[src/rtl/vga_rect_fill.sv]
// Rectangle fill raster generator for the 160x120 VGA adapter.
// Clips each command to the screen and emits at most one pixel write per clock.
module vga_rect_fill #(
    parameter int unsigned X_WIDTH      = 8,
    parameter int unsigned Y_WIDTH      = 7,
    parameter int unsigned COLOUR_WIDTH = 3,
    parameter int unsigned X_MAX        = 159,
    parameter int unsigned Y_MAX        = 119
) (
    input  logic                    clock,
    input  logic                    resetn,
    input  logic                    cmd_valid,
    output logic                    cmd_ready,
    input  logic [X_WIDTH-1:0]      cmd_x0,
    input  logic [Y_WIDTH-1:0]      cmd_y0,
    input  logic [X_WIDTH-1:0]      cmd_w,
    input  logic [Y_WIDTH-1:0]      cmd_h,
    input  logic [COLOUR_WIDTH-1:0] cmd_colour,
    input  logic                    hold,
    output logic [X_WIDTH-1:0]      x,
    output logic [Y_WIDTH-1:0]      y,
    output logic [COLOUR_WIDTH-1:0] colour,
    output logic                    plot,
    output logic                    busy,
    output logic                    done
);

    localparam logic [X_WIDTH:0]   XLim  = X_MAX[X_WIDTH:0];
    localparam logic [Y_WIDTH:0]   YLim  = Y_MAX[Y_WIDTH:0];
    localparam logic [X_WIDTH:0]   XOne  = 1;
    localparam logic [Y_WIDTH:0]   YOne  = 1;
    localparam logic [X_WIDTH-1:0] XStep = 1;
    localparam logic [Y_WIDTH-1:0] YStep = 1;

    typedef enum logic [1:0] {StIdle, StClip, StDraw, StDone} state_e;

    state_e state_q, state_d;

    logic [X_WIDTH-1:0]      x0_q, w_q, x1_q, x_q;
    logic [Y_WIDTH-1:0]      y0_q, h_q, y1_q, y_q;
    logic [COLOUR_WIDTH-1:0] colour_q;
    logic                    busy_q, done_q;

    logic                    accept;
    logic [X_WIDTH:0]        x_end;
    logic [Y_WIDTH:0]        y_end;
    logic [X_WIDTH-1:0]      x_last;
    logic [Y_WIDTH-1:0]      y_last;
    logic                    empty;
    logic                    last_pix;

    assign accept = cmd_valid && cmd_ready;

    // One extra bit on the end sums so a rectangle running off the edge cannot wrap.
    always_comb begin
        x_end  = {1'b0, x0_q} + {1'b0, w_q} - XOne;
        y_end  = {1'b0, y0_q} + {1'b0, h_q} - YOne;
        x_last = (x_end > XLim) ? XLim[X_WIDTH-1:0] : x_end[X_WIDTH-1:0];
        y_last = (y_end > YLim) ? YLim[Y_WIDTH-1:0] : y_end[Y_WIDTH-1:0];
        empty  = (w_q == '0) || (h_q == '0) ||
                 ({1'b0, x0_q} > XLim) || ({1'b0, y0_q} > YLim);
    end

    assign last_pix = (x_q >= x1_q) && (y_q >= y1_q);

    always_ff @(posedge clock or negedge resetn) begin
        if (!resetn) begin
            state_q <= StIdle;
        end else begin
            state_q <= state_d;
        end
    end

    always_comb begin
        state_d = state_q;
        unique case (state_q)
            StIdle: begin
                if (cmd_valid) begin
                    state_d = StClip;
                end
            end
            StClip: begin
                state_d = empty ? StDone : StDraw;
            end
            StDraw: begin
                if (!hold && last_pix) begin
                    state_d = StDone;
                end
            end
            StDone: begin
                state_d = StIdle;
            end
            default: begin
                state_d = StIdle;
            end
        endcase
    end

    // The strobe is gated by hold in the same cycle so a paused cycle never writes.
    always_comb begin
        cmd_ready = (state_q == StIdle);
        plot      = (state_q == StDraw) && !hold;
        x         = x_q;
        y         = y_q;
        colour    = colour_q;
        busy      = busy_q;
        done      = done_q;
    end

    always_ff @(posedge clock or negedge resetn) begin
        if (!resetn) begin
            x0_q     <= '0;
            y0_q     <= '0;
            w_q      <= '0;
            h_q      <= '0;
            x1_q     <= '0;
            y1_q     <= '0;
            x_q      <= '0;
            y_q      <= '0;
            colour_q <= '0;
            busy_q   <= 1'b0;
            done_q   <= 1'b0;
        end else begin
            busy_q <= (state_d != StIdle);
            done_q <= (state_d == StDone);
            if (accept) begin
                x0_q     <= cmd_x0;
                y0_q     <= cmd_y0;
                w_q      <= cmd_w;
                h_q      <= cmd_h;
                colour_q <= cmd_colour;
            end
            if (state_q == StClip && !empty) begin
                x1_q <= x_last;
                y1_q <= y_last;
                x_q  <= x0_q;
                y_q  <= y0_q;
            end
            // Counters only move on a cycle that actually wrote; the final pixel stays put.
            if (state_q == StDraw && !hold && !last_pix) begin
                if (x_q < x1_q) begin
                    x_q <= x_q + XStep;
                end else begin
                    x_q <= x0_q;
                    y_q <= y_q + YStep;
                end
            end
        end
    end

endmodule

[config.mk]
export PLATFORM = asap7
export DESIGN_NAME = vga_rect_fill
export DESIGN_NICKNAME = d
export VERILOG_FILES = /design/src/rtl/vga_rect_fill.sv
export SDC_FILE = /design/constraint.sdc
export NUM_CORES = 1
export LEC_CHECK = 0
export BUFFER_PORTS_ARGS = -buffer_cell BUFx2_ASAP7_75t_R
export CORE_MARGIN = 1.2
export CORE_UTILIZATION = 41
export CORNER = BC
export DETAILED_ROUTE_END_ITERATION = 10
export PLACE_DENSITY_LB_ADDON = 0.08
export SYNTH_ARGS = -nofsm -noshare
export SYNTH_HDL_FRONTEND = slang
export SYNTH_SLANG_ARGS = --single-unit
[constraint.sdc]
# times in ps, capacitances in fF
create_clock -name clock -period 450 [get_ports clock]
set_clock_uncertainty 10 [all_clocks]
set_input_delay 45 -clock clock [delete_from_list [all_inputs] [get_ports clock]]
set_output_delay 45 -clock clock [all_outputs]
set_load 5 [all_outputs]
==> impl_metrics.csv, run 1 <==
group,metric,value,unit
detailed_routing,wl_m2,605,um
floorplanning,num_rows,46,
global_routing,grt-ovfl-total,0,
sta,fmax,3000,MHz
synth,yosysMostFrequentCell,"DFFASRHQNx1",
setup_path,critPathCaptureType,"flop",
cts,cts-resized-gates,0,
cells_and_area,syn_to_final_growth,17.8,%
detailed_routing,antenna_left,0,
setup_path,critPathLaunch,"x[1]",
synth,synth_async_sr_flop_share,100,%
detailed_routing,dr_wl_m4,89,um
floorplanning,die_area,232,um^2
setup_path,critPathMaxStageDelay,63,ps
synth,yosys.area_share.simple,20.2,%
cts,root_buffer,"BUFx4",
synth,ys_ff_latch,67,
detailed_routing,wl_m3,567,um
sta,rsz0062_at_grt,"no",
sta,setup_slack,117,ps
setup_path,path_cells,"INVx2 > OAI22x1 > AO22x1 > AO222x2 > AOI211x1 > NOR2x1 > NOR2x1 > AO221x1",
floorplanning,start_util,42.7,%
detailed_routing,drtPass1Iterations,4,
sta,slew_headroom,41.3,%
sta,setup_viol,0,
cts,cts_max_level,3,
setup_path,path_class,"flop to flop",
synth,synth_cell_types,45,
synth,synth_flop_cell,"DFFASRHQNx1",
cts,clk_path_buf_depth,2,
sta,fin_hold_ws,1.21,ps
setup_path,crit_path_frequent_cell,"NOR2x1",
global_routing,grt_pass1_wl,2.14,mm
detailed_routing,drtIter0Drc,137,
synth,synthCells,488,
synth,synth_comb_area_leader,"compound AO/OA/AOI/OAI gates",
setup_path,arrival,358,ps
setup_path,required,475,ps
synth,synth_top_area_share,37.6,%
cts,cts_sinks,67,
place,routabilityCongestion,0.531,
floorplanning,coreArea,158,um^2
global_routing,grt_pass1_vias,4428,
detailed_routing,routed.top_layer,"M5",
detailed_routing,drt-total-wl,1.30,mm
synth,synth_compound_area_share,24.8,%
floorplanning,die_h,15.2,um
sta,tns,0,ps
setup_path,slowest_stage,"NOR2x1",
flow_run,drv_cap,0,
cells_and_area,nets,673,
sta,period_needed,333,ps
sta,hold_violations,0,
cells_and_area,fin_util,50.2,%
setup_path,r2r-start,"x[1]",
synth,ys_warn_count,1,
cts,clkTransAtPathRegs,16,ps
synth,synthTopCellsByCount,"DFFASRHQNx1, AO21x1, INVx1",
detailed_routing,wl_per_cell,1.78,um
cells_and_area,fillers,891,
global_routing,grt_start_max_net_pins,47,
synth,ys_top_cells_by_area,"DFFASRHQNx1, AO21x1, NOR2x1",
setup_path,crit_buf_inv,1,
min_path,hold_path_class,"input port to asynchronous set/reset pin",
synth,yosysSeqAreaShare,37.6,%
sta,slew_viol_final,0,
setup_path,crit_path_max_fanout,15,
global_routing,grt_usage,7.15,%
sta,fin_crit_sh,74.0,%
floorplanning,ios,59,
synth,synthXorXnorAreaFrac,8.85,%
synth,synthAdderAreaFrac,1.88,%
setup_path,cp-start-kind,"flop",
place,io_buffers,58,
synth,netlist_area,67.5,um^2
synth,yosys.area.top_type,"DFFASRHQNx1",
detailed_routing,vias_per_cell,6.53,
cts,cts_tree,"built",
synth,syn_avg_cell_area,0.138,um^2
cells_and_area,layout-drive-gt1-share,38.1,%
sta,worst_pin_slew,188,ps
cts,clk_latency,46,ps
floorplanning,die_w,15.2,um
place,dp_hpwl,991,um
place,place_ws,118,ps
detailed_routing,num_vias,4761,
detailed_routing,route.detailed.drc,0,
cells_and_area,n_antenna_cell,0,
cts,numCtsBuffers,9,
status,status,"finished clean",
setup_path,critical-path-top-delay-family,"compound AO/OA/AOI/OAI gates",
## cells in the final DEF (no fill, tap or decap), types with 3 or more instances in the layout
cell type / netlist / final
AND4x1: 5 / 5
AND2x2: 25 / 25
OR3x1: 20 / 20
OAI21x1: 7 / 7
AOI21x1: 8 / 8
AO22x1: 3 / 3
XOR2x2: 16 / 16
NOR2x1: 47 / 47
AO221x1: 9 / 9
AO32x1: 5 / 5
XNOR2x2: 18 / 18
OR2x2: 14 / 14
FAx1: 3 / 3
AND3x1: 8 / 7
TIEHIx1: 1 / 67
AOI22x1: 11 / 11
MAJx2: 5 / 5
OA211x2: 10 / 10
BUFx2: 18 / 91
BUFx8: 0 / 4
BUFx4: 0 / 9
OAI22x1: 5 / 5
OR4x1: 7 / 7
AO21x1: 49 / 49
OA22x2: 4 / 4
INVx1: 49 / 49
INVx2: 4 / 4
NAND2x1: 16 / 16
OA21x2: 28 / 28
DFFASRHQNx1: 67 / 67
## path summary, 6_finish.rpt
check | to | slack (ps) | cells after the start
setup / recovery | x[2] | 117 | 8
hold / removal | y[4] | 1 | 1
setup reg to reg | x[2] | 117 | 8
hold reg to reg | y1_q[0] | 28 | 1
max in group asynchronous | w_q[5] | 339 | 2
min in group clock | y0_q[0] | 10 | 4
## stage by stage
stage / std cells / area (um^2)
CTS: 729 / 79.5
finish: 729 / 79.5
global placement: 682 / 75.4
floorplan: 554 / 70.4
detailed placement: 682 / 75.4
global route: 729 / 79.5
## layout make-up
| cell class | instances | area [um^2] | share of cell area (%) |
|---|---|---|---|
| Clock buffer | 14 | 1.69 | 2.13 |
| Clock inverter | 1 | 0.0729 | 0.0917 |
| Inverter | 53 | 2.38 | 2.99 |
| Multi-Input combinational cell | 343 | 37.6 | 47.3 |
| Sequential cell | 67 | 25.4 | 31.9 |
| Tap cell | 92 | 2.68 | 3.37 |
| Tie cell | 67 | 2.93 | 3.68 |
| Timing Repair Buffer | 92 | 6.74 | 8.47 |
## layer usage
| layer | global-route usage [%] | up-vias |
|---|---|---|
| M1 | - | 1889 |
| M2 | 18.5 | 2643 |
| M3 | 12.5 | 202 |
| M4 | 1.88 | 27 |
| M5 | 2.35 | 0 |
| M6 | 0 | 0 |
| M7 | 0 | - |
## worst register-to-register path: stages (launching register included)
cell	delay, ps
DFFASRHQNx1	54
INVx2	17
OAI22x1	11
AO22x1	20
AO222x2	30
AOI211x1	48
NOR2x1	64
NOR2x1	40
AO221x1	28
## logic make-up (layout without fill, tap and decap cells)
family | after synthesis | count (layout)
AND/OR/NAND/NOR | 150 | 150
other | 1 | 67
AO/OA/AOI/OAI | 148 | 148
XOR/XNOR | 37 | 37
buffers and inverters | 77 | 160
flip-flops | 67 | 67
adder cells (fa/ha/maj) | 8 | 8
## flip-flops by register name, indices dropped and copies added (netlist names)
name / count
x1_q: 8
y: 7
x: 8
x0_q: 8
y0_q: 7
state_q: 2
colour: 3
done: 1
y1_q: 7
w_q: 8
busy: 1
h_q: 7
## repair_timing
item / 4_1_cts / 5_1_grt
endpoints found under the hold margin: 32 / 0
hold buffers: 32 / 0
setup buffers: 0 / 0
Power of run 1 is not shown: default switching activity piles up to over one toggle a cycle in this logic, so the estimate is an artifact.
==> run 2: changes to the inputs <==
clock period = 350 ps   (was 450 ps; I/O delays follow)
==> run 2 against run 1 <==
- hold slack better by 0.82 ps
- non-clock buffer count increased by 19
- critical path depth grew 3
- sequential cell count stayed put
- via count grew 1.8%
- die area stayed put
- critical path type unchanged
- largest cell class unchanged
==> impl_metrics.csv, run 2 (synthesized netlist as in run 1, its figures left out) <==
group,metric,value,unit
sta,setup_viol,0,
global_routing,grt_usage,7.09,%
cts,numCtsBuffers,9,
sta,hold_violations,0,
detailed_routing,num_vias,4846,
sta,period_needed,306,ps
detailed_routing,wl_per_cell,1.75,um
cts,cts_max_level,3,
floorplanning,coreArea,158,um^2
global_routing,grt-ovfl-total,0,
setup_path,path_cells,"XOR2x2 > OR2x2 > FAx1 > INVx1 > AO32x1 > AO21x1 > OAI21x1 > AND2x2 > OR3x1 > OA211x2 > AO22x2",
setup_path,path_class,"flop to flop",
cells_and_area,mostFrequentLayoutCell,"BUFx2",
floorplanning,ios,59,
global_routing,grt_pass1_vias,4390,
cells_and_area,nets,692,
setup_path,crit_buf_inv,1,
detailed_routing,drt-total-wl,1.31,mm
flow_run,drv_cap,0,
floorplanning,die_area,232,um^2
sta,fin_hold_ws,2.03,ps
setup_path,critPathMaxStageDelay,54,ps
setup_path,critPathCaptureType,"flop",
detailed_routing,drtIter0Drc,83,
sta,slew_headroom,38.2,%
cts,clk_path_buf_depth,2,
floorplanning,start_util,42.7,%
place,dp_hpwl,983,um
detailed_routing,route.detailed.drc,0,
setup_path,cp-start-kind,"flop",
floorplanning,num_rows,46,
sta,fin_crit_sh,87.5,%
sta,rsz0062_at_grt,"no",
cts,clk_latency,47,ps
setup_path,slowest_stage,"DFFASRHQNx1",
status,status,"finished clean",
setup_path,arrival,329,ps
floorplanning,die_h,15.2,um
cells_and_area,layout-drive-gt1-share,39.9,%
cts,clkTransAtPathRegs,15,ps
setup_path,critical-path-top-delay-family,"compound AO/OA/AOI/OAI gates",
setup_path,required,372,ps
place,placed_area,75.9,um^2
cells_and_area,final_cell_mix,"BUFx2, DFFASRHQNx1, TIEHIx1, INVx1, AO21x1",
min_path,hold_path_class,"input port to flop",
cells_and_area,syn_to_final_growth,20.3,%
global_routing,grt_start_max_net_pins,68,
cts,cts_setup_buffers,0,
place,routabilityCongestion,0.532,
cts,cts-resized-gates,0,
floorplanning,die_w,15.2,um
detailed_routing,antenna_left,0,
cts,hold_buffers,34,
sta,fmax,3270,MHz
cells_and_area,n_antenna_cell,0,
place,io_buffers,58,
cts,cts_sinks,67,
setup_path,crit_path_max_fanout,6,
cells_and_area,final_area,81.2,um^2
detailed_routing,vias_per_cell,6.48,
global_routing,grt_pass1_wl,2.13,mm
sta,slew_viol_final,0,
detailed_routing,drtPass1Iterations,4,
cts,cts_tree,"built",
cts,root_buffer,"BUFx4",
sta,worst_pin_slew,198,ps
sta,tns,0,ps
run 2: changes by cell type in the layout (fill, tap and decap cells not counted):
cell,previous run,this run
BUFx2,91,106
BUFx3,2,6
BUFx12,0,3
BUFx8,4,1
BUFx6f,0,1
INVx3,1,0
run 2: final timing paths:
kind	from	endpoint	slack [ps]	cells past startpoint
setup reg to reg	w_q[1]	x1_q[6]	44	11
setup / recovery	w_q[1]	x1_q[6]	44	11
hold / removal	cmd_w[5]	w_q[5]	2	3
max in group asynchronous	resetn	y0_q[5]	269	2
min in group asynchronous	resetn	y[6]	4	2
hold reg to reg	y1_q[0]	y1_q[0]	28	1
run 2: area by class of cell:
type / count / area [um^2]
multi-input cells: 343 / 37.6
repair buffers: 111 / 8.25
flip-flops and latches: 67 / 25.4
clock buffers: 15 / 1.94
tie cells: 67 / 2.93
well taps: 92 / 2.68
fillers: 868 / 77.1
inverters: 53 / 2.38
run 2: worst register-to-register path: cells and delay by family (launching register included):
kind                       cells  stage delay [ps]
DFF                            1               54
AOI/OAI and AO/OA              5              121
xor gates and xnor gates       1               29
buffers and inverters          1               14
adders and majority gates      1               15
and+or+nand+nor                3               50
run 2: stage by stage:
stage / instances / setup slack, ps / util (%)
after floorplan: 554 / 57.6 / -
after global placement: 687 / 52.5 / 48.0
after detailed placement: 687 / 47.1 / 48.0
after CTS: 736 / 43.9 / 50.8
after global routing: 748 / 34.2 / 51.3
final: 748 / 43.8 / 51.3
run 2: per-layer routing:
metal	part of all wire [%]	routed length, um	GRT usage [%]
M4	7.9	103	2.02
M7	0	0	0
M3	44	579	12.6
M2	45	591	18.1
M5	2.4	32	2.21
M6	0	0	0
Power of run 2 is left out for the same reason.
